[src/rtl/rgb_pwm_sequencer.sv]
// Button-driven RGB LED sequencer: debounced short presses step an 8-colour palette,
// a long press toggles timed auto-cycling, and each channel is driven by a PWM comparator.
module rgb_pwm_sequencer #(
    parameter int PWM_BITS          = 8,
    parameter int DEBOUNCE_CYCLES   = 16,
    parameter int LONG_PRESS_CYCLES = 1000000,
    parameter int STEP_CYCLES       = 50000000
) (
    input  logic       clk,
    input  logic       reset,
    input  logic       button,
    output logic       red,
    output logic       green,
    output logic       blue,
    output logic [2:0] color_idx,
    output logic       auto_mode
);

    localparam int DW = $clog2(DEBOUNCE_CYCLES + 1);
    localparam int HW = $clog2(LONG_PRESS_CYCLES + 1);
    localparam int SW = $clog2(STEP_CYCLES);

    localparam logic [PWM_BITS-1:0] FULL     = '1;
    localparam logic [PWM_BITS-1:0] HALF     = {1'b1, {(PWM_BITS-1){1'b0}}};
    localparam logic [PWM_BITS-1:0] PWM_LAST = {{(PWM_BITS-1){1'b1}}, 1'b0};
    localparam logic [DW-1:0]       DEB_LAST  = DW'(DEBOUNCE_CYCLES - 1);
    localparam logic [HW-1:0]       HOLD_LAST = HW'(LONG_PRESS_CYCLES - 1);
    localparam logic [HW-1:0]       HOLD_MAX  = HW'(LONG_PRESS_CYCLES);
    localparam logic [SW-1:0]       STEP_LAST = SW'(STEP_CYCLES - 1);

    logic                sync1;
    logic                sync2;
    logic                deb;
    logic                deb_prev;
    logic [DW-1:0]       deb_cnt;
    logic [HW-1:0]       hold_cnt;
    logic [SW-1:0]       step_cnt;
    logic [PWM_BITS-1:0] pwm_cnt;
    logic [PWM_BITS-1:0] duty_r;
    logic [PWM_BITS-1:0] duty_g;
    logic [PWM_BITS-1:0] duty_b;
    logic                rise;
    logic                fall;
    logic                long_hit;
    logic                short_press;
    logic                step_tick;
    logic                advance;

    always_ff @(posedge clk or negedge reset) begin
        if (!reset) begin
            sync1 <= 1'b0;
            sync2 <= 1'b0;
        end else begin
            sync1 <= button;
            sync2 <= sync1;
        end
    end

    // The level only flips once the synchronised input has disagreed for DEBOUNCE_CYCLES clocks.
    always_ff @(posedge clk or negedge reset) begin
        if (!reset) begin
            deb     <= 1'b0;
            deb_cnt <= '0;
        end else if (sync2 != deb) begin
            if (deb_cnt == DEB_LAST) begin
                deb     <= ~deb;
                deb_cnt <= '0;
            end else begin
                deb_cnt <= deb_cnt + DW'(1);
            end
        end else begin
            deb_cnt <= '0;
        end
    end

    always_ff @(posedge clk or negedge reset) begin
        if (!reset) begin
            deb_prev <= 1'b0;
        end else begin
            deb_prev <= deb;
        end
    end

    always_comb begin
        rise        = deb & ~deb_prev;
        fall        = ~deb & deb_prev;
        long_hit    = deb && !rise && (hold_cnt == HOLD_LAST);
        short_press = fall && (hold_cnt != HOLD_MAX);
        step_tick   = auto_mode && (step_cnt == STEP_LAST);
        advance     = short_press || step_tick;
    end

    // Saturation at HOLD_MAX is what marks a press as long when it is released.
    always_ff @(posedge clk or negedge reset) begin
        if (!reset) begin
            hold_cnt <= '0;
        end else if (rise) begin
            hold_cnt <= '0;
        end else if (deb && (hold_cnt != HOLD_MAX)) begin
            hold_cnt <= hold_cnt + HW'(1);
        end
    end

    always_ff @(posedge clk or negedge reset) begin
        if (!reset) begin
            auto_mode <= 1'b0;
        end else if (long_hit) begin
            auto_mode <= ~auto_mode;
        end
    end

    // Any advance (manual or timed) restarts the step interval, so a coinciding pair counts once.
    always_ff @(posedge clk or negedge reset) begin
        if (!reset) begin
            step_cnt <= '0;
        end else if (!auto_mode || long_hit || advance) begin
            step_cnt <= '0;
        end else begin
            step_cnt <= step_cnt + SW'(1);
        end
    end

    always_ff @(posedge clk or negedge reset) begin
        if (!reset) begin
            color_idx <= 3'd0;
        end else if (advance) begin
            color_idx <= color_idx + 3'd1;
        end
    end

    always_comb begin
        duty_r = '0;
        duty_g = '0;
        duty_b = '0;
        case (color_idx)
            3'd1: duty_r = FULL;
            3'd2: duty_g = FULL;
            3'd3: duty_b = FULL;
            3'd4: begin
                duty_r = FULL;
                duty_g = FULL;
            end
            3'd5: begin
                duty_g = FULL;
                duty_b = FULL;
            end
            3'd6: begin
                duty_r = FULL;
                duty_b = FULL;
            end
            3'd7: begin
                duty_r = HALF;
                duty_g = HALF;
                duty_b = HALF;
            end
            default: ;
        endcase
    end

    // Counter stops one short of FULL so a FULL duty stays high for the whole period.
    always_ff @(posedge clk or negedge reset) begin
        if (!reset) begin
            pwm_cnt <= '0;
        end else if (pwm_cnt == PWM_LAST) begin
            pwm_cnt <= '0;
        end else begin
            pwm_cnt <= pwm_cnt + PWM_BITS'(1);
        end
    end

    always_ff @(posedge clk or negedge reset) begin
        if (!reset) begin
            red   <= 1'b0;
            green <= 1'b0;
            blue  <= 1'b0;
        end else begin
            red   <= duty_r > pwm_cnt;
            green <= duty_g > pwm_cnt;
            blue  <= duty_b > pwm_cnt;
        end
    end

endmodule

[config.mk]
export PLATFORM = ihp-sg13g2
export DESIGN_NAME = rgb_pwm_sequencer
export DESIGN_NICKNAME = d
export VERILOG_FILES = /design/src/rtl/rgb_pwm_sequencer.sv
export SDC_FILE = /design/constraint.sdc
export NUM_CORES = 1
export LEC_CHECK = 0
export ABC_AREA = 0
export BUFFER_PORTS_ARGS = -buffer_cell sg13g2_buf_4
export CAP_MARGIN = 0
export CORE_MARGIN = 20
export CORE_UTILIZATION = 55
export CTS_CLUSTER_DIAMETER = 60
export DETAILED_ROUTE_END_ITERATION = 10
export PLACE_DENSITY = 0.87
export SLEW_MARGIN = 20
export SYNTH_ARGS = -nofsm -noshare
export SYNTH_HDL_FRONTEND = slang
export SYNTH_SLANG_ARGS = --single-unit
[constraint.sdc]
create_clock -name clk -period 1.2 [get_ports clk]
set_input_delay 0.12 -clock clk [delete_from_list [all_inputs] [get_ports clk]]
set_output_delay 0.12 -clock clk [all_outputs]
set_load 0.005 [all_outputs]
[ihp-sg13g2_excerpts/config.mk]
# Some lines of ihp-sg13g2/config.mk
# A value set with ?= is a default, which the design's own settings replace.
export DONT_USE_CELLS += \
sg13g2_lgcp_1 \
sg13g2_sighold \
sg13g2_slgcp_1 \
sg13g2_dfrbp_2
export IO_PLACER_V ?= Metal2
export IO_PLACER_H ?= Metal3
export MIN_ROUTING_LAYER    ?= Metal2
export MAX_ROUTING_LAYER    ?= Metal5
[ihp-sg13g2_excerpts/tech.lef]
# Some lines of ihp-sg13g2/lef/sg13g2_tech.lef
LAYER Metal1
  TYPE ROUTING ;
  DIRECTION HORIZONTAL ;
  PITCH 0.42 ;
  WIDTH 0.16 ;
END Metal1
LAYER Metal2
  TYPE ROUTING ;
  DIRECTION VERTICAL ;
  PITCH 0.48 ;
  WIDTH 0.20 ;
END Metal2
LAYER Metal3
  TYPE ROUTING ;
  DIRECTION HORIZONTAL ;
  PITCH 0.42 ;
  WIDTH 0.20 ;
END Metal3
LAYER Metal4
  TYPE ROUTING ;
  DIRECTION VERTICAL ;
  PITCH 0.48 ;
  WIDTH 0.20 ;
END Metal4
LAYER Metal5
  TYPE ROUTING ;
  DIRECTION HORIZONTAL ;
  PITCH 0.42 ;
  WIDTH 0.20 ;
END Metal5
# Some lines of ihp-sg13g2/lef/sg13g2_stdcell.lef
SITE CoreSite
  CLASS CORE ;
  SIZE 0.48 BY 3.78 ;
END CoreSite
[ihp-sg13g2_excerpts/setRC.tcl]
# Some lines of ihp-sg13g2/setRC.tcl
# Resistance in kohm and capacitance in pF, per um of wire. Final timing uses extracted values instead.
set_layer_rc -layer Metal2 -resistance 2.53519E-03 -capacitance 1.69121E-04
set_layer_rc -layer Metal3 -resistance 1.54329E-03 -capacitance 1.82832E-04
set_layer_rc -layer Metal4 -resistance 6.31424E-04 -capacitance 1.66454E-04
set_layer_rc -layer Metal5 -resistance 6.84051E-04 -capacitance 8.57431E-05
set_wire_rc -signal -resistance 2.07259E-03 -capacitance 1.73072E-04
set_wire_rc -clock -resistance 2.48603E-03 -capacitance 1.44812E-04
[ihp-sg13g2_excerpts/cells.lib]
/* Excerpt of the cell library that the flow read, with its values unchanged. Cells: for some kinds
   of gate, the type with the most instances after synthesis (run 1). Some cells of the worst setup
   path after synthesis (run 1) are included. Delay tables are given for some arcs of that path, cut
   to the rows and columns near its slews and loads. Of an arc's conditions, only those that set its
   delay on the path are kept. Further tables are examples, with their first few index points only.
   Other cells, attributes and tables are omitted. */
/* ihp-sg13g2/lib/sg13g2_stdcell_typ_1p20V_25C.lib */
library (sg13g2_stdcell_typ_1p20V_25C) {
  delay_model : table_lookup;
  capacitive_load_unit (1,pf);
  leakage_power_unit : "1pW";
  time_unit : "1ns";
  voltage_unit : "1V";
  nom_temperature : 25;
  nom_voltage : 1.2;
  operating_conditions (sg13g2_stdcell_typ_1p20V_25C) {
    process : 1;
    temperature : 25;
    voltage : 1.2;
  }
  power_lut_template (POWER_7x7ds1) {
    variable_1 : input_transition_time;
    variable_2 : total_output_net_capacitance;
  }
  lu_table_template (TIMING_DELAY_7x7ds1) {
    variable_1 : input_net_transition;
    variable_2 : total_output_net_capacitance;
  }
  power_lut_template (passive_POWER_7x1ds1) {
    variable_1 : input_transition_time;
  }
  cell (sg13g2_buf_8) {
    area : 23.5872;
    pin (X) {
      direction : "output";
      function : "A";
      max_capacitance : 2.4;
      timing () {
        related_pin : "A";
        timing_sense : positive_unate;
        timing_type : combinational;
        cell_rise (TIMING_DELAY_7x7ds1) {
          index_1 ("0.174, 0.3294");
          index_2 ("0.001, 0.1872, 0.312");
          values ( \
            "0.118276, 0.194256, 0.23788", \
            "0.153844, 0.234287, 0.277558" \
          );
        }
      }
    }
    pin (A) {
      direction : "input";
      capacitance : 0.00856578;
    }
  }
  cell (sg13g2_dfrbpq_1) {
    area : 48.9888;
    cell_leakage_power : 510.516;
    pin (Q) {
      direction : "output";
      function : "IQ";
      max_capacitance : 0.3;
      timing () {
        related_pin : "CLK";
        timing_sense : non_unate;
        timing_type : rising_edge;
        cell_rise (TIMING_DELAY_7x7ds1) {
          index_1 ("0.0186, 0.0966");
          index_2 ("0.001, 0.0234");
          values ( \
            "0.156312, 0.221556", \
            "0.193883, 0.259702" \
          );
        }
      }
    }
    pin (CLK) {
      direction : "input";
      capacitance : 0.00276968;
      internal_power () {
        rise_power (passive_POWER_7x1ds1) {
          index_1 ("0.0186, 0.0966");
          values ( \
            "0.0110468, 0.0106605" \
          );
        }
      }
    }
    pin (D) {
      direction : "input";
      capacitance : 0.00141962;
    }
    pin (RESET_B) {
      direction : "input";
      capacitance : 0.00508666;
    }
    ff (IQ,IQN) {
      clear : "RESET_B'";
      clocked_on : "CLK";
      next_state : "D";
    }
  }
  cell (sg13g2_nand3_1) {
    area : 9.072;
    cell_leakage_power : 87.1848;
    pin (Y) {
      direction : "output";
      function : "!(A*B*C)";
      max_capacitance : 0.3;
    }
    pin (A) {
      direction : "input";
      capacitance : 0.00287977;
    }
    pin (B) {
      direction : "input";
      capacitance : 0.00300949;
    }
    pin (C) {
      direction : "input";
      capacitance : 0.00297917;
    }
  }
  cell (sg13g2_nand4_1) {
    area : 10.8864;
    pin (Y) {
      direction : "output";
      function : "!(A*B*C*D)";
      max_capacitance : 0.3;
      timing () {
        related_pin : "B";
        timing_sense : negative_unate;
        timing_type : combinational;
        cell_fall (TIMING_DELAY_7x7ds1) {
          index_1 ("0.0186, 0.0966");
          index_2 ("0.001, 0.0234");
          values ( \
            "0.0712232, 0.249198", \
            "0.0971045, 0.281225" \
          );
        }
      }
      timing () {
        related_pin : "C";
        timing_sense : negative_unate;
        timing_type : combinational;
        cell_fall (TIMING_DELAY_7x7ds1) {
          index_1 ("0.0186, 0.0966");
          index_2 ("0.001, 0.0234, 0.039");
          values ( \
            "0.0791897, 0.257114, 0.379621", \
            "0.10484, 0.287102, 0.410026" \
          );
        }
      }
    }
    pin (A) {
      direction : "input";
      capacitance : 0.00287103;
    }
    pin (B) {
      direction : "input";
      capacitance : 0.00301034;
    }
    pin (C) {
      direction : "input";
      capacitance : 0.00302907;
    }
    pin (D) {
      direction : "input";
      capacitance : 0.00299934;
    }
  }
  cell (sg13g2_nor2_1) {
    area : 7.2576;
    cell_leakage_power : 82.9235;
    pin (Y) {
      direction : "output";
      function : "!(A+B)";
      max_capacitance : 0.3;
    }
    pin (A) {
      direction : "input";
      capacitance : 0.00304068;
    }
    pin (B) {
      direction : "input";
      capacitance : 0.00291906;
    }
  }
  cell (sg13g2_nor3_2) {
    area : 16.3296;
    pin (Y) {
      direction : "output";
      function : "!(A+B+C)";
      max_capacitance : 0.6;
      timing () {
        related_pin : "C";
        timing_sense : negative_unate;
        timing_type : combinational;
        cell_rise (TIMING_DELAY_7x7ds1) {
          index_1 ("0.0186, 0.0966, 0.174");
          index_2 ("0.001, 0.0468");
          values ( \
            "0.0462979, 0.253526", \
            "0.0695274, 0.282839", \
            "0.0837911, 0.313448" \
          );
        }
      }
    }
    pin (A) {
      direction : "input";
      capacitance : 0.00575969;
    }
    pin (B) {
      direction : "input";
      capacitance : 0.0057518;
    }
    pin (C) {
      direction : "input";
      capacitance : 0.00557185;
    }
  }
  cell (sg13g2_nor4_2) {
    area : 21.7728;
    pin (Y) {
      direction : "output";
      function : "!(A+B+C+D)";
      max_capacitance : 0.6;
      timing () {
        related_pin : "B";
        timing_sense : negative_unate;
        timing_type : combinational;
        cell_rise (TIMING_DELAY_7x7ds1) {
          index_1 ("0.174, 0.3294");
          index_2 ("0.001, 0.0468");
          values ( \
            "0.148284, 0.429142", \
            "0.171035, 0.469407" \
          );
        }
      }
    }
    pin (A) {
      direction : "input";
      capacitance : 0.00575888;
    }
    pin (B) {
      direction : "input";
      capacitance : 0.00571716;
    }
    pin (C) {
      direction : "input";
      capacitance : 0.00567206;
    }
    pin (D) {
      direction : "input";
      capacitance : 0.00553397;
    }
  }
  cell (sg13g2_o21ai_1) {
    area : 9.072;
    cell_leakage_power : 126.64;
    pin (Y) {
      direction : "output";
      function : "!((A1+A2)*B1)";
      max_capacitance : 0.3;
    }
    pin (A1) {
      direction : "input";
      capacitance : 0.00337155;
    }
    pin (A2) {
      direction : "input";
      capacitance : 0.0033406;
    }
    pin (B1) {
      direction : "input";
      capacitance : 0.00320963;
    }
  }
  cell (sg13g2_xor2_1) {
    area : 14.5152;
    cell_leakage_power : 184.817;
    pin (X) {
      direction : "output";
      function : "(A^B)";
      max_capacitance : 0.3;
      timing () {
        related_pin : "B";
        timing_sense : positive_unate;
        timing_type : combinational;
        when : "!A";
        cell_fall (TIMING_DELAY_7x7ds1) {
          index_1 ("0.0966, 0.174");
          index_2 ("0.001, 0.0234");
          values ( \
            "0.112178, 0.174534", \
            "0.133433, 0.197358" \
          );
        }
      }
      internal_power () {
        related_pin : "B";
        rise_power (POWER_7x7ds1) {
          index_1 ("0.0186, 0.0966, 0.174");
          index_2 ("0.001, 0.0234, 0.039");
          values ( \
            "0.00742155, 0.00698425, 0.00675817", \
            "0.00669373, 0.00663575, 0.00648968", \
            "0.00653117, 0.00655329, 0.00644609" \
          );
        }
      }
    }
    pin (A) {
      direction : "input";
      capacitance : 0.00574527;
    }
    pin (B) {
      direction : "input";
      capacitance : 0.00513561;
    }
  }
}
# Yosys cells after proc, flatten, opt, wreduce, memory -nomap -nowiden
# Cells that the tools add are included.
# totals
wordCells	63
reg_bits	70
# classes
n_addsub	5
order_cmp	3
n_mux	9
bitwise_logic	5
n_eq_ne	13
reduce_logical	15
# ops
op	n
one-hot mux 8 bit (2 select lines)	3
2-to-1 mux 20 bit	2
adder 26 x 1 -> 26 bit, second input constant	1
equality test 26 bit, second input constant	1
2-to-1 mux 26 bit	1
greater-than comparator 8 bit	3
adder 20 x 1 -> 20 bit, second input constant	1
equality test 20 bit, second input constant	1
!= test 20 bit, second input constant	1
equality test 3 bit, second input constant	4
2-to-1 mux 5 bit	2
OR reduction 3 bit	3
adder 8 x 1 -> 8 bit, second input constant	1
equality test 8 bit, second input constant	1
2-to-1 mux 8 bit	1
equality test 3 x 2 -> 1 bit, second input constant	2
adder 5 x 1 -> 5 bit, second input constant	1
equality test 5 x 4 -> 1 bit, second input constant	1
logical AND 1 bit	5
adder 3 x 1 -> 3 bit, second input constant	1
equality test 3 x 1 -> 1 bit, second input constant	1
logical OR 1 bit	3
NOT 1 bit	3
AND 1 bit	2
other kinds (4)	5

# Depth between registers and ports, before layout
# Gate-level depths: netlist (run 1).
# logic_depth
depth_word	8
mapped_depth	7
mapped_depth_nobuf	5

# Worst setup path after synthesis (run 1)
# OpenSTA, ideal clock, no wires.
# synth_timing
path_kind	reg2reg
startpoint	register step_cnt[0]
endpoint	register step_cnt[23]
required_ns	1.073
path_stages_with_launch	7
period_less_slack_ns	1.310
t_arrival_ns	1.182
path_slack_ns	-0.110
cell_sequence	dfrbpq_1 nand4_1 nor4_2 buf_8 nand4_1 xor2_1 nor3_2
# synth_via
elab_chain_cells	5
# synth_rtl
item	line	rtl
from (decl)	37	logic [SW-1:0] step_cnt;
from (signal assigned)	119	step_cnt <= step_cnt + SW'(1);
branches (longest 4 deep; another with adder 26 x 1 -> 26 bit)	--	
2-to-1 mux 26 bit (*)	116	end else if (!auto_mode || long_hit || advance) begin
# Mark *: on every way between the ends.
# A chain may end at the register's enable or synchronous reset.

# Worst setup path in the final report (run 1)
# layout_timing
startpoint	register step_cnt[20]
endpoint	register step_cnt[12]
# layout_via
elab_chain_cells	5
# layout_rtl
item	line	rtl
equality test 26 bit	89	step_tick = auto_mode && (step_cnt == STEP_LAST);
logical AND 1 bit	89	
logical OR 1 bit	90	advance = short_press || step_tick;
logical OR 1 bit	116	
2-to-1 mux 26 bit	116	
# Every way passes these cells.

# Use of the excerpt's cells after synthesis (run 1)
# synth_cell_usage
cell	n	area_um2
dfrbpq_1	70	3429.2
nand3_1	32	290.3
nor2_1	32	232.2
o21ai_1	28	254.0
xor2_1	26	377.4
nand4_1	16	174.2
buf_8	3	70.8
nor4_2	1	21.8
nor3_2	1	16.3
other types (19)	155	1507.7
total	364	6373.9

# Worst setup path after synthesis (run 1), arc by arc
# OpenSTA, ideal clock, no wires.
# synth_path_start
path_kind	reg2reg
launch_clock_arrival_ns	0.0000
# synth_path_arcs
cell	pins	edge_in_out	in_slew_ns	fanout	load_cap_pF	arc_delay_ns
dfrbpq_1	CLK->Q	rise->rise	0.0000	5	0.0174	0.1950
nand4_1	B->Y	rise->fall	0.0801	5	0.0199	0.2461
nor4_2	B->Y	fall->rise	0.2492	5	0.0212	0.2871
buf_8	A->X	rise->rise	0.2482	10	0.0329	0.1486
nand4_1	C->Y	rise->fall	0.0400	1	0.0050	0.1186
xor2_1	B->X	fall->fall	0.0981	1	0.0054	0.1248
nor3_2	C->Y	fall->rise	0.0650	1	0.0014	0.0620
# synth_path_end
t_arrival_ns	1.1824
required_ns	1.0728
path_slack_ns	-0.1096

==> results of run 1 <==
-- cells in the mapped netlist --
cell type	count	area, µm²
nor3_1	30	272
nand3b_1	3	38.1
nand4_1	16	174
a22oi_1	3	32.5
nand2_1	26	189
or4_1	5	72.6
and3_1	3	38.1
nand2b_1	5	45.4
nor3_2	1	16.3
buf_8	3	70.8
a21oi_1	8	72.6
xor2_1	26	377
and2_1	8	72.6
nor2_1	32	232
and4_2	1	16.3
inv_1	15	81.6
o21ai_1	28	254
xnor2_1	16	232
dfrbpq_1	70	3430
nor4_1	9	98.0
buf_1	8	58.1
nor2b_1	1	9.07
a21o_1	7	88.9
and4_1	4	58.1
buf_4	1	14.5
or2_1	2	18.1
nand3_1	32	290
nor4_2	1	21.8
-- area by class of cell --
class | instances | area [µm²]
Multi-Input combinational cell | 267 | 2940
Fill cell | 406 | 2820
Inverter | 15 | 81.6
Timing Repair Buffer | 126 | 1150
Sequential cell | 70 | 3450
Clock buffer | 22 | 428
Clock inverter | 10 | 54.4
-- routing by layer --
metal | wire, µm | vias up | global-route usage [%]
Metal5 | 14 | - | 0
Metal4 | 1410 | 2 | 0.469
Metal3 | 4950 | 209 | 10.2
Metal2 | 6680 | 1541 | 22.6
Metal1 | - | 1615 | -
-- repair_timing --
item / in CTS / in global routing
pin swaps: 25 / 36
endpoints found under the hold margin: 2 / 0
hold buffers: 2 / 0
resized for setup: 25 / 32
endpoints found under the setup margin: 33 / 40
setup buffers: 17 / 14
-- how the worst max path moves through the flow --
stage                       from            to  depth (start not counted)
floorplan            step_cnt[2]  step_cnt[23]                          6
global placement    step_cnt[15]  step_cnt[20]                          7
detailed placement   step_cnt[2]  step_cnt[25]                          7
CTS                  step_cnt[8]  step_cnt[18]                          7
global route         step_cnt[8]  step_cnt[21]                          7
finish              step_cnt[20]  step_cnt[12]                          6
-- power by group through the flow --
| stage | sequential [µW] | clock (µW) | combinational, µW |
|---|---|---|---|
| after floorplan | 3190 | 0 | 10.0 |
| after global placement | 3190 | 0 | 54.0 |
| after global routing | 3160 | 1890 | 67.1 |
| after detailed placement | 3190 | 0 | 56.6 |
| after CTS | 3160 | 1770 | 61.2 |
| final | 3160 | 1760 | 61.6 |
-- stage by stage --
stage	setup TNS, ns	util, %	setup slack (ns)	hold slack, ns	cells
2_1_floorplan	-0.997	-	-0.0721	0.152	364
3_3_place_gp	-1.14	64.9	-0.0560	0.187	450
3_5_place_dp	-1.83	64.9	-0.119	0.190	450
4_1_cts	-0.489	71.8	-0.0905	0.196	497
5_1_grt	-7.04	74.2	-0.288	0.194	510
6_report	-4.88	74.2	-0.196	0.194	510
-- cell families (layout without fill, tap and decap cells) --
group                     after synthesis  after routing
AOI/OAI and AO/OA                      46             46
and+or+nand+nor                       179            179
DFF                                    70             70
buffers and inverters                  27            173
xor gates and xnor gates               42             42
-- worst register-to-register path, stage by stage, from the launching register on --
cell	delay, ns
dfrbpq_1	0.21
nand3_1	0.19
nor4_1	0.26
nand3_1	0.16
o21ai_1	0.18
buf_4	0.23
nor3_1	0.06
-- sequential cells by signal, indices dropped and copies added (netlist names), 3 cells and up --
| signal | flops |
|---|---|
| hold_cnt | 20 |
| color_idx | 3 |
| step_cnt | 26 |
| deb_cnt | 5 |
| pwm_cnt | 8 |
==> results.sh, run 1 <==
export IMPL_crit_required_ns=1.42
export IMPL_p_switching_uw=731
export IMPL_nets=500
export IMPL_violations="fanout limit, setup timing"
export IMPL_p_comb_share_pct=1.2
export IMPL_synthCells=364
export IMPL_maxCapViolCount=0
export IMPL_via_count=3367
export IMPL_setup_viol=29
export IMPL_seq_area_frac_synth_pct=53.8
export IMPL_relSlewSlack_pct=87.6
export IMPL_tightestPinTransition_ns=0.312
export IMPL_row_count=27
export IMPL_io_pins=10
export IMPL_ir_drop_uv=11900
export IMPL_power_frac_clock_pct=35.3
export IMPL_nWellTaps=0
export IMPL_critPathLaunchType="register"
export IMPL_core_mm2=0.0109
export IMPL_crit_top_cell="nand3_1"
export IMPL_synth_simple_area_share_pct=26.1
export IMPL_final_common_cell="buf_1"
export IMPL_grt_use_total_pct=7.92
export IMPL_holdPathStages=0
export IMPL_r2r_end="step_cnt[12]"
export IMPL_post_route_drc_count=0
export IMPL_globalRouteOverflowTotal=0
export IMPL_syn2layout_area_growth_pct=27.2
export IMPL_worstPathMaxFanout=8
export IMPL_sequentialPowerShare_pct=63.5
export IMPL_antenna_left=0
export IMPL_worstPathArrival_ns=1.61
export IMPL_cp_top_family="simple AND/OR/NAND/NOR gates"
export IMPL_tritoncts="built"
export IMPL_worstSetupEndpointType="register"
export IMPL_intPower_uw=4250
export IMPL_grt_antenna_before_repair=0
export IMPL_htree_levels=4
export IMPL_finClkSkew_ns=0.00687
export IMPL_root_buffer="buf_4"
export IMPL_power_uw=4980
export IMPL_cts_made_buffers=17
export IMPL_grt_pass1_wl_mm=19.7
export IMPL_ys_ff_latch=70
export IMPL_wl_mm=13.0
export IMPL_dieHeight_um=148
export IMPL_die_w_um=148
export IMPL_worstRegToRegCells=6
export IMPL_ys_warn_count=1
export IMPL_clock_sinks=70
export IMPL_routedWlPerCell_um=25.6
export IMPL_period_minus_slack_ns=1.40
export IMPL_drv_slew=0
export IMPL_rsz0062_at_grt="yes"
export IMPL_path_class="reg -> reg"
export IMPL_clk_latency_ns=0.34
export IMPL_antenna_cells=0
export IMPL_grt_max_degree=17
export IMPL_setup_ws_ns=-0.196
export IMPL_synth_xor_xnor_area_share_pct=9.56
export IMPL_muxShareOfSynthArea_pct=0
export IMPL_globalplace_congestion=0.488
export IMPL_synthesis_area_mm2=0.00637
export IMPL_drt_pre_antenna_iters=4
export IMPL_path_cells="nand3_1 -> nor4_1 -> nand3_1 -> o21ai_1 -> buf_4 -> nor3_1"
export IMPL_cp_slowest_cell="nor4_1"
export IMPL_crit_buf_inv=1
export IMPL_grt_pass1_vias=3145
export IMPL_power_density_mw_per_mm2=614
export IMPL_port_buffer_count=9
export IMPL_placed_area_mm2=0.00709
export IMPL_power_leakage_uw=0.240
export IMPL_drive_gt1_share_pct=19.4
export IMPL_first_iter_violations=320
export IMPL_status="complete, but fails checks"
export IMPL_stdcell_area_mm2=0.00811
export IMPL_synth_cell_type_count=28
export IMPL_syn_nets=367
export IMPL_mostFrequentLayoutCells="buf_1 (93), dfrbpq_1 (57), nand3_1 (32)"
export IMPL_start_util_pct=58.3
export IMPL_drv_fanout=1
export IMPL_holdPathEnd="sync2"
export IMPL_critPathMaxStageDelay_ns=0.26
export IMPL_p_sw_share_pct=14.7
export IMPL_hp_class="reg -> reg"
export IMPL_dieArea_mm2=0.0218
export IMPL_dp_hpwl_mm=8.29
export IMPL_synth_comb_area_leader="simple AND/OR/NAND/NOR gates"
export IMPL_min_from="sync1"
export IMPL_synth_compound_area_share_pct=7.03
export IMPL_finalCritPeriodShare_pct=116
export IMPL_via_per_inst=6.60
export IMPL_fmax_ghz=0.716
export IMPL_hold_violations=0
export IMPL_synth_avg_cell_area_um2=17.5
export IMPL_cts_path_max_buffers=2
export IMPL_reg2reg_slack_ns=-0.20
export IMPL_clk_pin_slew_ns=0.03
export IMPL_r2r_start="step_cnt[20]"
Power figures use the tool's default switching activity.
==> inputs of run 2 (changes only) <==
Settings changed: ABC_AREA 0 to 1, CORE_UTILIZATION 55 to 54, PLACE_DENSITY 0.87 to 0.86.
==> run 2 against run 1 <==
Global-route usage grew 0.21 points. The run still ends with fanout limit, setup timing unresolved. Critical path type unchanged. Die area fell by 4.7%. Critical endpoint is now step_cnt[24]. Register-to-register slack worse by 0.21 ns.
==> results.sh, run 2 <==
export IMPL_status="complete, but fails checks"
export IMPL_violations="fanout limit, setup timing"
export IMPL_root_buffer="buf_4"
export IMPL_path_cells="nand2_2 -> nor3_2 -> nand4_1 -> nor3_2 -> nand4_1 -> nor3_2 -> nand3_1 -> buf_4 -> nor3_2 -> buf_1 -> o21ai_1 -> nor2b_1"
export IMPL_crit_required_ns=1.41
export IMPL_hold_violations=0
export IMPL_start_util_pct=57.5
export IMPL_synth_common_cells="dfrbpq_1 (70), nor2_1 (64), inv_1 (62), nor3_1 (40), nand2_1 (33)"
export IMPL_grt_use_total_pct=8.14
export IMPL_drive_gt1_share_pct=32.2
export IMPL_tritoncts="built"
export IMPL_synthTopCellsByArea="dfrbpq_1 (59%), nor2_1 (7.9%), nor3_1 (6.2%)"
export IMPL_grt_pass1_wl_mm=19.5
export IMPL_nWellTaps=0
export IMPL_ir_drop_uv=10900
export IMPL_critPathLaunchType="register"
export IMPL_syn2layout_area_growth_pct=38.7
export IMPL_worstPathArrival_ns=1.82
export IMPL_finalCritPeriodShare_pct=133
export IMPL_routedWlPerCell_um=23.2
export IMPL_metal3RoutedLength_mm=4.50
export IMPL_largest_register="step_cnt"
export IMPL_wl_metal2_mm=7.23
export IMPL_post_route_drc_count=0
export IMPL_setup_viol=47
export IMPL_clock_sinks=70
export IMPL_setup_ws_ns=-0.402
export IMPL_final_common_cell="buf_1"
export IMPL_path_class="reg -> reg"
export IMPL_globalRouteOverflowTotal=0
export IMPL_synthCells=368
export IMPL_clk_latency_ns=0.34
export IMPL_drv_fanout=1
export IMPL_grt_max_degree=17
export IMPL_globalplace_congestion=0.465
export IMPL_finalSetupTns_ns=-7.86
export IMPL_wl_metal4_um=819
export IMPL_cts_path_max_buffers=2
export IMPL_htree_levels=4
export IMPL_finClkSkew_ns=0.00705
export IMPL_crit_top_cell="nor3_2"
export IMPL_wl_mm=12.6
export IMPL_worstPathMaxFanout=3
export IMPL_row_count=26
export IMPL_period_minus_slack_ns=1.60
export IMPL_ys_ff_latch=70
export IMPL_syn_nets=371
export IMPL_drv_slew=0
export IMPL_io_pins=10
export IMPL_drt_pre_antenna_iters=5
export IMPL_cts_made_buffers=17
export IMPL_synthesis_area_mm2=0.00586
export IMPL_synth_cell_type_count=21
export IMPL_power_leakage_uw=0.198
export IMPL_synth_area_leader_cell="dfrbpq_1"
export IMPL_die_w_um=144
export IMPL_dieArea_mm2=0.0208
export IMPL_clk_pin_slew_ns=0.03
export IMPL_maxCapViolCount=0
export IMPL_via_per_inst=6.04
export IMPL_dieHeight_um=144
export IMPL_yosysTopAreaCellShare_pct=58.5
export IMPL_critPathMaxStageDelay_ns=0.19
export IMPL_fmax_ghz=0.624
export IMPL_reg_largest_list="step_cnt (26), hold_cnt (20), pwm_cnt (8)"
export IMPL_cp_slowest_cell="dfrbpq_2"
export IMPL_grt_antenna_before_repair=0
export IMPL_grt_pass1_vias=3136
export IMPL_largest_reg_flops=26
export IMPL_antenna_cells=0
export IMPL_rsz0062_at_grt="yes"
export IMPL_mostFrequentLayoutCells="buf_1 (106), dfrbpq_1 (61), inv_1 (54)"
export IMPL_first_iter_violations=224
export IMPL_nets=532
export IMPL_synth_avg_cell_area_um2=15.9
export IMPL_tightestPinTransition_ns=0.329
export IMPL_antenna_left=0
export IMPL_power_density_mw_per_mm2=614
export IMPL_seq_area_frac_synth_pct=58.5
export IMPL_power_uw=4990
export IMPL_worstSetupEndpointType="register"
export IMPL_hp_class="in -> async"
export IMPL_via_count=3268
export IMPL_ys_warn_count=1
export IMPL_synth_ff_type="dfrbpq_1"
export IMPL_synth_most_common_cell="dfrbpq_1"
export IMPL_core_mm2=0.0102
export IMPL_dp_hpwl_mm=7.31
export IMPL_port_buffer_count=9
export IMPL_relSlewSlack_pct=86.9
[run 2: cell count changes after synthesis, moves of 10 or more]
cell | before | now
a21oi_1 | 8 | 20
inv_1 | 15 | 62
nand3_1 | 32 | 8
nor2_1 | 32 | 64
nor2b_1 | 1 | 11
nor3_1 | 30 | 40
o21ai_1 | 28 | 15
xnor2_1 | 16 | 4
xor2_1 | 26 | 1
[run 2: kinds of logic after synthesis]
logic type,after synthesis,share of synthesized area (%)
AOI/OAI and AO/OA,40,6.59
and+or+nand+nor,187,27.4
DFF,70,58.5
buffers and inverters,66,6.25
xor gates and xnor gates,5,1.24
[run 2: worst paths after layout]
check                             from  cells past startpoint      endpoint  slack, ns
max reg2reg                step_cnt[0]                     12  step_cnt[24]      -0.40
min reg2reg                      sync1                      0         sync2       0.21
min in group clk                 sync1                      0         sync2       0.21
max                        step_cnt[0]                     12  step_cnt[24]      -0.40
max in group asynchronous        reset                      3   step_cnt[0]       0.81
min                              reset                      2   step_cnt[9]       0.09
[run 2: repair_timing]
action | 4_1_cts | 5_1_grt
hold buffers | 1 | 0
gates resized for setup | 79 | 39
setup endpoints to repair | 49 | 49
pin swaps | 24 | 22
hold endpoints to repair | 1 | 0
setup buffers | 36 | 17
[run 2: layout make-up]
type,instances,area (µm²)
clock buffer,21,421
multi-input combinational,232,2470
fill,351,2060
timing repair buffer,146,1350
sequential,70,3450
inverter,62,388
clock inverter,10,54.4
[run 2: power by group]
group	switching [µW]	internal [µW]
Clock	694	1070
Sequential	6.74	3160
Combinational	45.1	24.6
Total	746	4250
[run 2: critical path, delay by kind of cell (launching register included)]
family / cells / cell delay, ns
flip-flops: 1 / 0.19
AO/OA/AOI/OAI: 1 / 0.06
buffers and inverters: 2 / 0.22
AND/OR/NAND/NOR: 9 / 1.00
[run 2: metal layers]
metal	part of all wire (%)	track usage (%)
Metal4	6.5	0.263
Metal5	0	0
Metal3	36	10.8
Metal2	58	23.1
[run 2: per-stage QoR]
stage / hold slack (ns) / utilization [%] / area (µm²) / cells / worst slack (ns)
after floorplan: 0.152 / - / 5920 / 368 / -0.441
after global placement: 0.185 / 66.6 / 6790 / 470 / -0.236
after detailed placement: 0.195 / 66.6 / 6790 / 470 / -0.343
after CTS: 0.0848 / 77.5 / 7890 / 531 / -0.327
after global routing: 0.0595 / 79.8 / 8130 / 541 / -0.511
final: 0.0940 / 79.8 / 8130 / 541 / -0.402
==> inputs of run 3 (changes only) <==
Settings changed: SETUP_SLACK_MARGIN set to 0.4.
==> run 3 against run 2 <==
The flow still finishes with violations (fanout limit, setup timing). Final cell count up 11%. Setup slack worse by 0.22 ns. Combinational power up 32%. Die area unchanged. Design area up 10%. Wire length up 57%. First-iteration DRC count up 140%. Non-clock buffer count up 59. Sequential power about the same. Largest cell class unchanged.
==> results.sh, run 3 (synthesis results as in run 2) <==
export IMPL_status="complete, but fails checks"
export IMPL_violations="fanout limit, setup timing"
export IMPL_critPathLaunchType="register"
export IMPL_nets=591
export IMPL_die_w_um=144
export IMPL_globalplace_congestion=0.491
export IMPL_htree_levels=4
export IMPL_clock_sinks=70
export IMPL_reg2reg_slack_ns=-0.62
export IMPL_power_density_mw_per_mm2=566
export IMPL_drv_slew=0
export IMPL_clk_pin_slew_ns=0.04
export IMPL_drive_gt1_share_pct=39.6
export IMPL_grt_antenna_before_repair=0
export IMPL_setup_viol=50
export IMPL_path_class="reg -> reg"
export IMPL_ir_drop_uv=6220
export IMPL_tightestPinTransition_ns=0.284
export IMPL_final_common_cell="buf_1"
export IMPL_power_leakage_uw=0.173
export IMPL_worstPathArrival_ns=2.02
export IMPL_via_per_inst=6.89
export IMPL_reg_largest_list="step_cnt (26), hold_cnt (20), pwm_cnt (8)"
export IMPL_post_place_ws_ns=-0.361
export IMPL_relSlewSlack_pct=88.7
export IMPL_start_util_pct=57.5
export IMPL_syn2layout_area_growth_pct=53.0
export IMPL_dieArea_mm2=0.0208
export IMPL_cts_made_buffers=17
export IMPL_post_route_drc_count=0
export IMPL_core_mm2=0.0102
export IMPL_grt_max_degree=17
export IMPL_finalSetupTns_ns=-18.31
export IMPL_finalCritPeriodShare_pct=152
export IMPL_hp_class="in -> async"
export IMPL_cp_slowest_cell="nand4_1"
export IMPL_worstPathMaxFanout=4
export IMPL_nWellTaps=0
export IMPL_antenna_left=0
export IMPL_dieHeight_um=144
export IMPL_port_buffer_count=9
export IMPL_path_cells="inv_1 -> nor3_2 -> nand4_1 -> nor3_2 -> nand4_1 -> nor3_2 -> nand3_1 -> buf_4 -> nor3_2 -> buf_1 -> o21ai_1 -> nor2_1"
export IMPL_dp_hpwl_mm=7.31
export IMPL_r2r_start="step_cnt[3]"
export IMPL_rsz0062_at_grt="yes"
export IMPL_row_count=26
export IMPL_placed_area_mm2=0.00695
export IMPL_drv_fanout=1
export IMPL_antenna_cells=0
export IMPL_finClkSkew_ns=0.00628
export IMPL_largest_reg_flops=26
export IMPL_setup_ws_ns=-0.623
export IMPL_period_minus_slack_ns=1.82
export IMPL_r2r_end="step_cnt[21]"
export IMPL_clk_latency_ns=0.34
export IMPL_io_pins=10
export IMPL_wl_mm=19.7
export IMPL_stdcell_area_mm2=0.00897
export IMPL_crit_top_cell="nor3_2"
export IMPL_first_iter_violations=537
export IMPL_fmax_ghz=0.548
export IMPL_grt_pass1_wl_mm=23.7
export IMPL_worstSetupEndpointType="register"
export IMPL_cts_path_max_buffers=2
export IMPL_critPathMaxStageDelay_ns=0.21
export IMPL_fillerInstances=228
export IMPL_worstRegToRegCells=12
export IMPL_via_count=4141
export IMPL_tritoncts="built"
export IMPL_grt_use_total_pct=10.0
export IMPL_globalRouteOverflowTotal=0
export IMPL_crit_required_ns=1.40
export IMPL_drt_pre_antenna_iters=5
export IMPL_largest_register="step_cnt"
export IMPL_grt_pass1_vias=3500
export IMPL_routedWlPerCell_um=32.8
export IMPL_root_buffer="buf_4"
export IMPL_maxCapViolCount=0
export IMPL_hold_violations=0
export IMPL_mostFrequentLayoutCells="buf_1 (152), dfrbpq_1 (49), inv_1 (46)"
-- run 3: changes by cell type in the layout (fill, tap and decap cells not counted), sizes merged --
cell / before / now
dlygate4sd3: 1 / 2
buf: 166 / 225
-- run 3: how the worst max path moves through the flow --
stage                startpoint           end  cells after the start
finish              step_cnt[3]  step_cnt[21]                     12
global route        step_cnt[1]  step_cnt[21]                     12
CTS                 step_cnt[0]  step_cnt[22]                     12
detailed placement  step_cnt[2]  step_cnt[25]                     12
global placement    step_cnt[2]  step_cnt[25]                     12
floorplan           step_cnt[0]  step_cnt[25]                     11
-- run 3: area by class of cell --
class / count / area, µm² / share of cell area, %
clock buffer: 22 / 428 / 4.78
clock inverter: 10 / 54.4 / 0.607
inverter: 62 / 414 / 4.61
multi-input combinational: 232 / 2650 / 29.6
sequential: 70 / 3470 / 38.7
timing repair buffer: 205 / 1950 / 21.8
-- run 3: worst max-delay path: cells and delay by family (launching register included) --
kind	cells	cell delay (ns)
simple gates	8	1.11
buf+inv	3	0.27
flops	1	0.20
compound gates	1	0.10
-- run 3: report_power, final --
| part | internal, µW | switching, µW | total (µW) |
|---|---|---|---|
| registers | 3160 | 7.81 | 3170 |
| clock network | 1080 | 741 | 1820 |
| logic | 32.2 | 59.5 | 91.7 |
-- run 3: through the flow --
stage	cells	total power, µW	util (%)	hold slack (ns)
finish	601	5080	88.0	0.142
global route	601	5180	88.0	0.117
CTS	582	5020	82.7	0.113
detailed placement	477	3260	68.2	0.190
global placement	477	3260	68.2	0.187
floorplan	368	3210	-	0.152
-- run 3: per-layer routing --
layer   vias to the layer above  global-route usage, %  part of all wire, %  routed length (µm)
Metal5                        -                      0                 0.13                  26
Metal4                       16                   1.69                   19                3760
Metal3                      442                   12.3                   33                6450
Metal2                     1973                   28.5                   48                9490
Metal1                     1710                      -                    -                   -
-- run 3: timing repair --
item / in CTS / in global routing
resized for setup: 95 / 66
hold buffers: 2 / 0
setup buffers: 71 / 19
endpoints found under the setup margin: 68 / 69
endpoints found under the hold margin: 2 / 0
pin swaps: 42 / 32
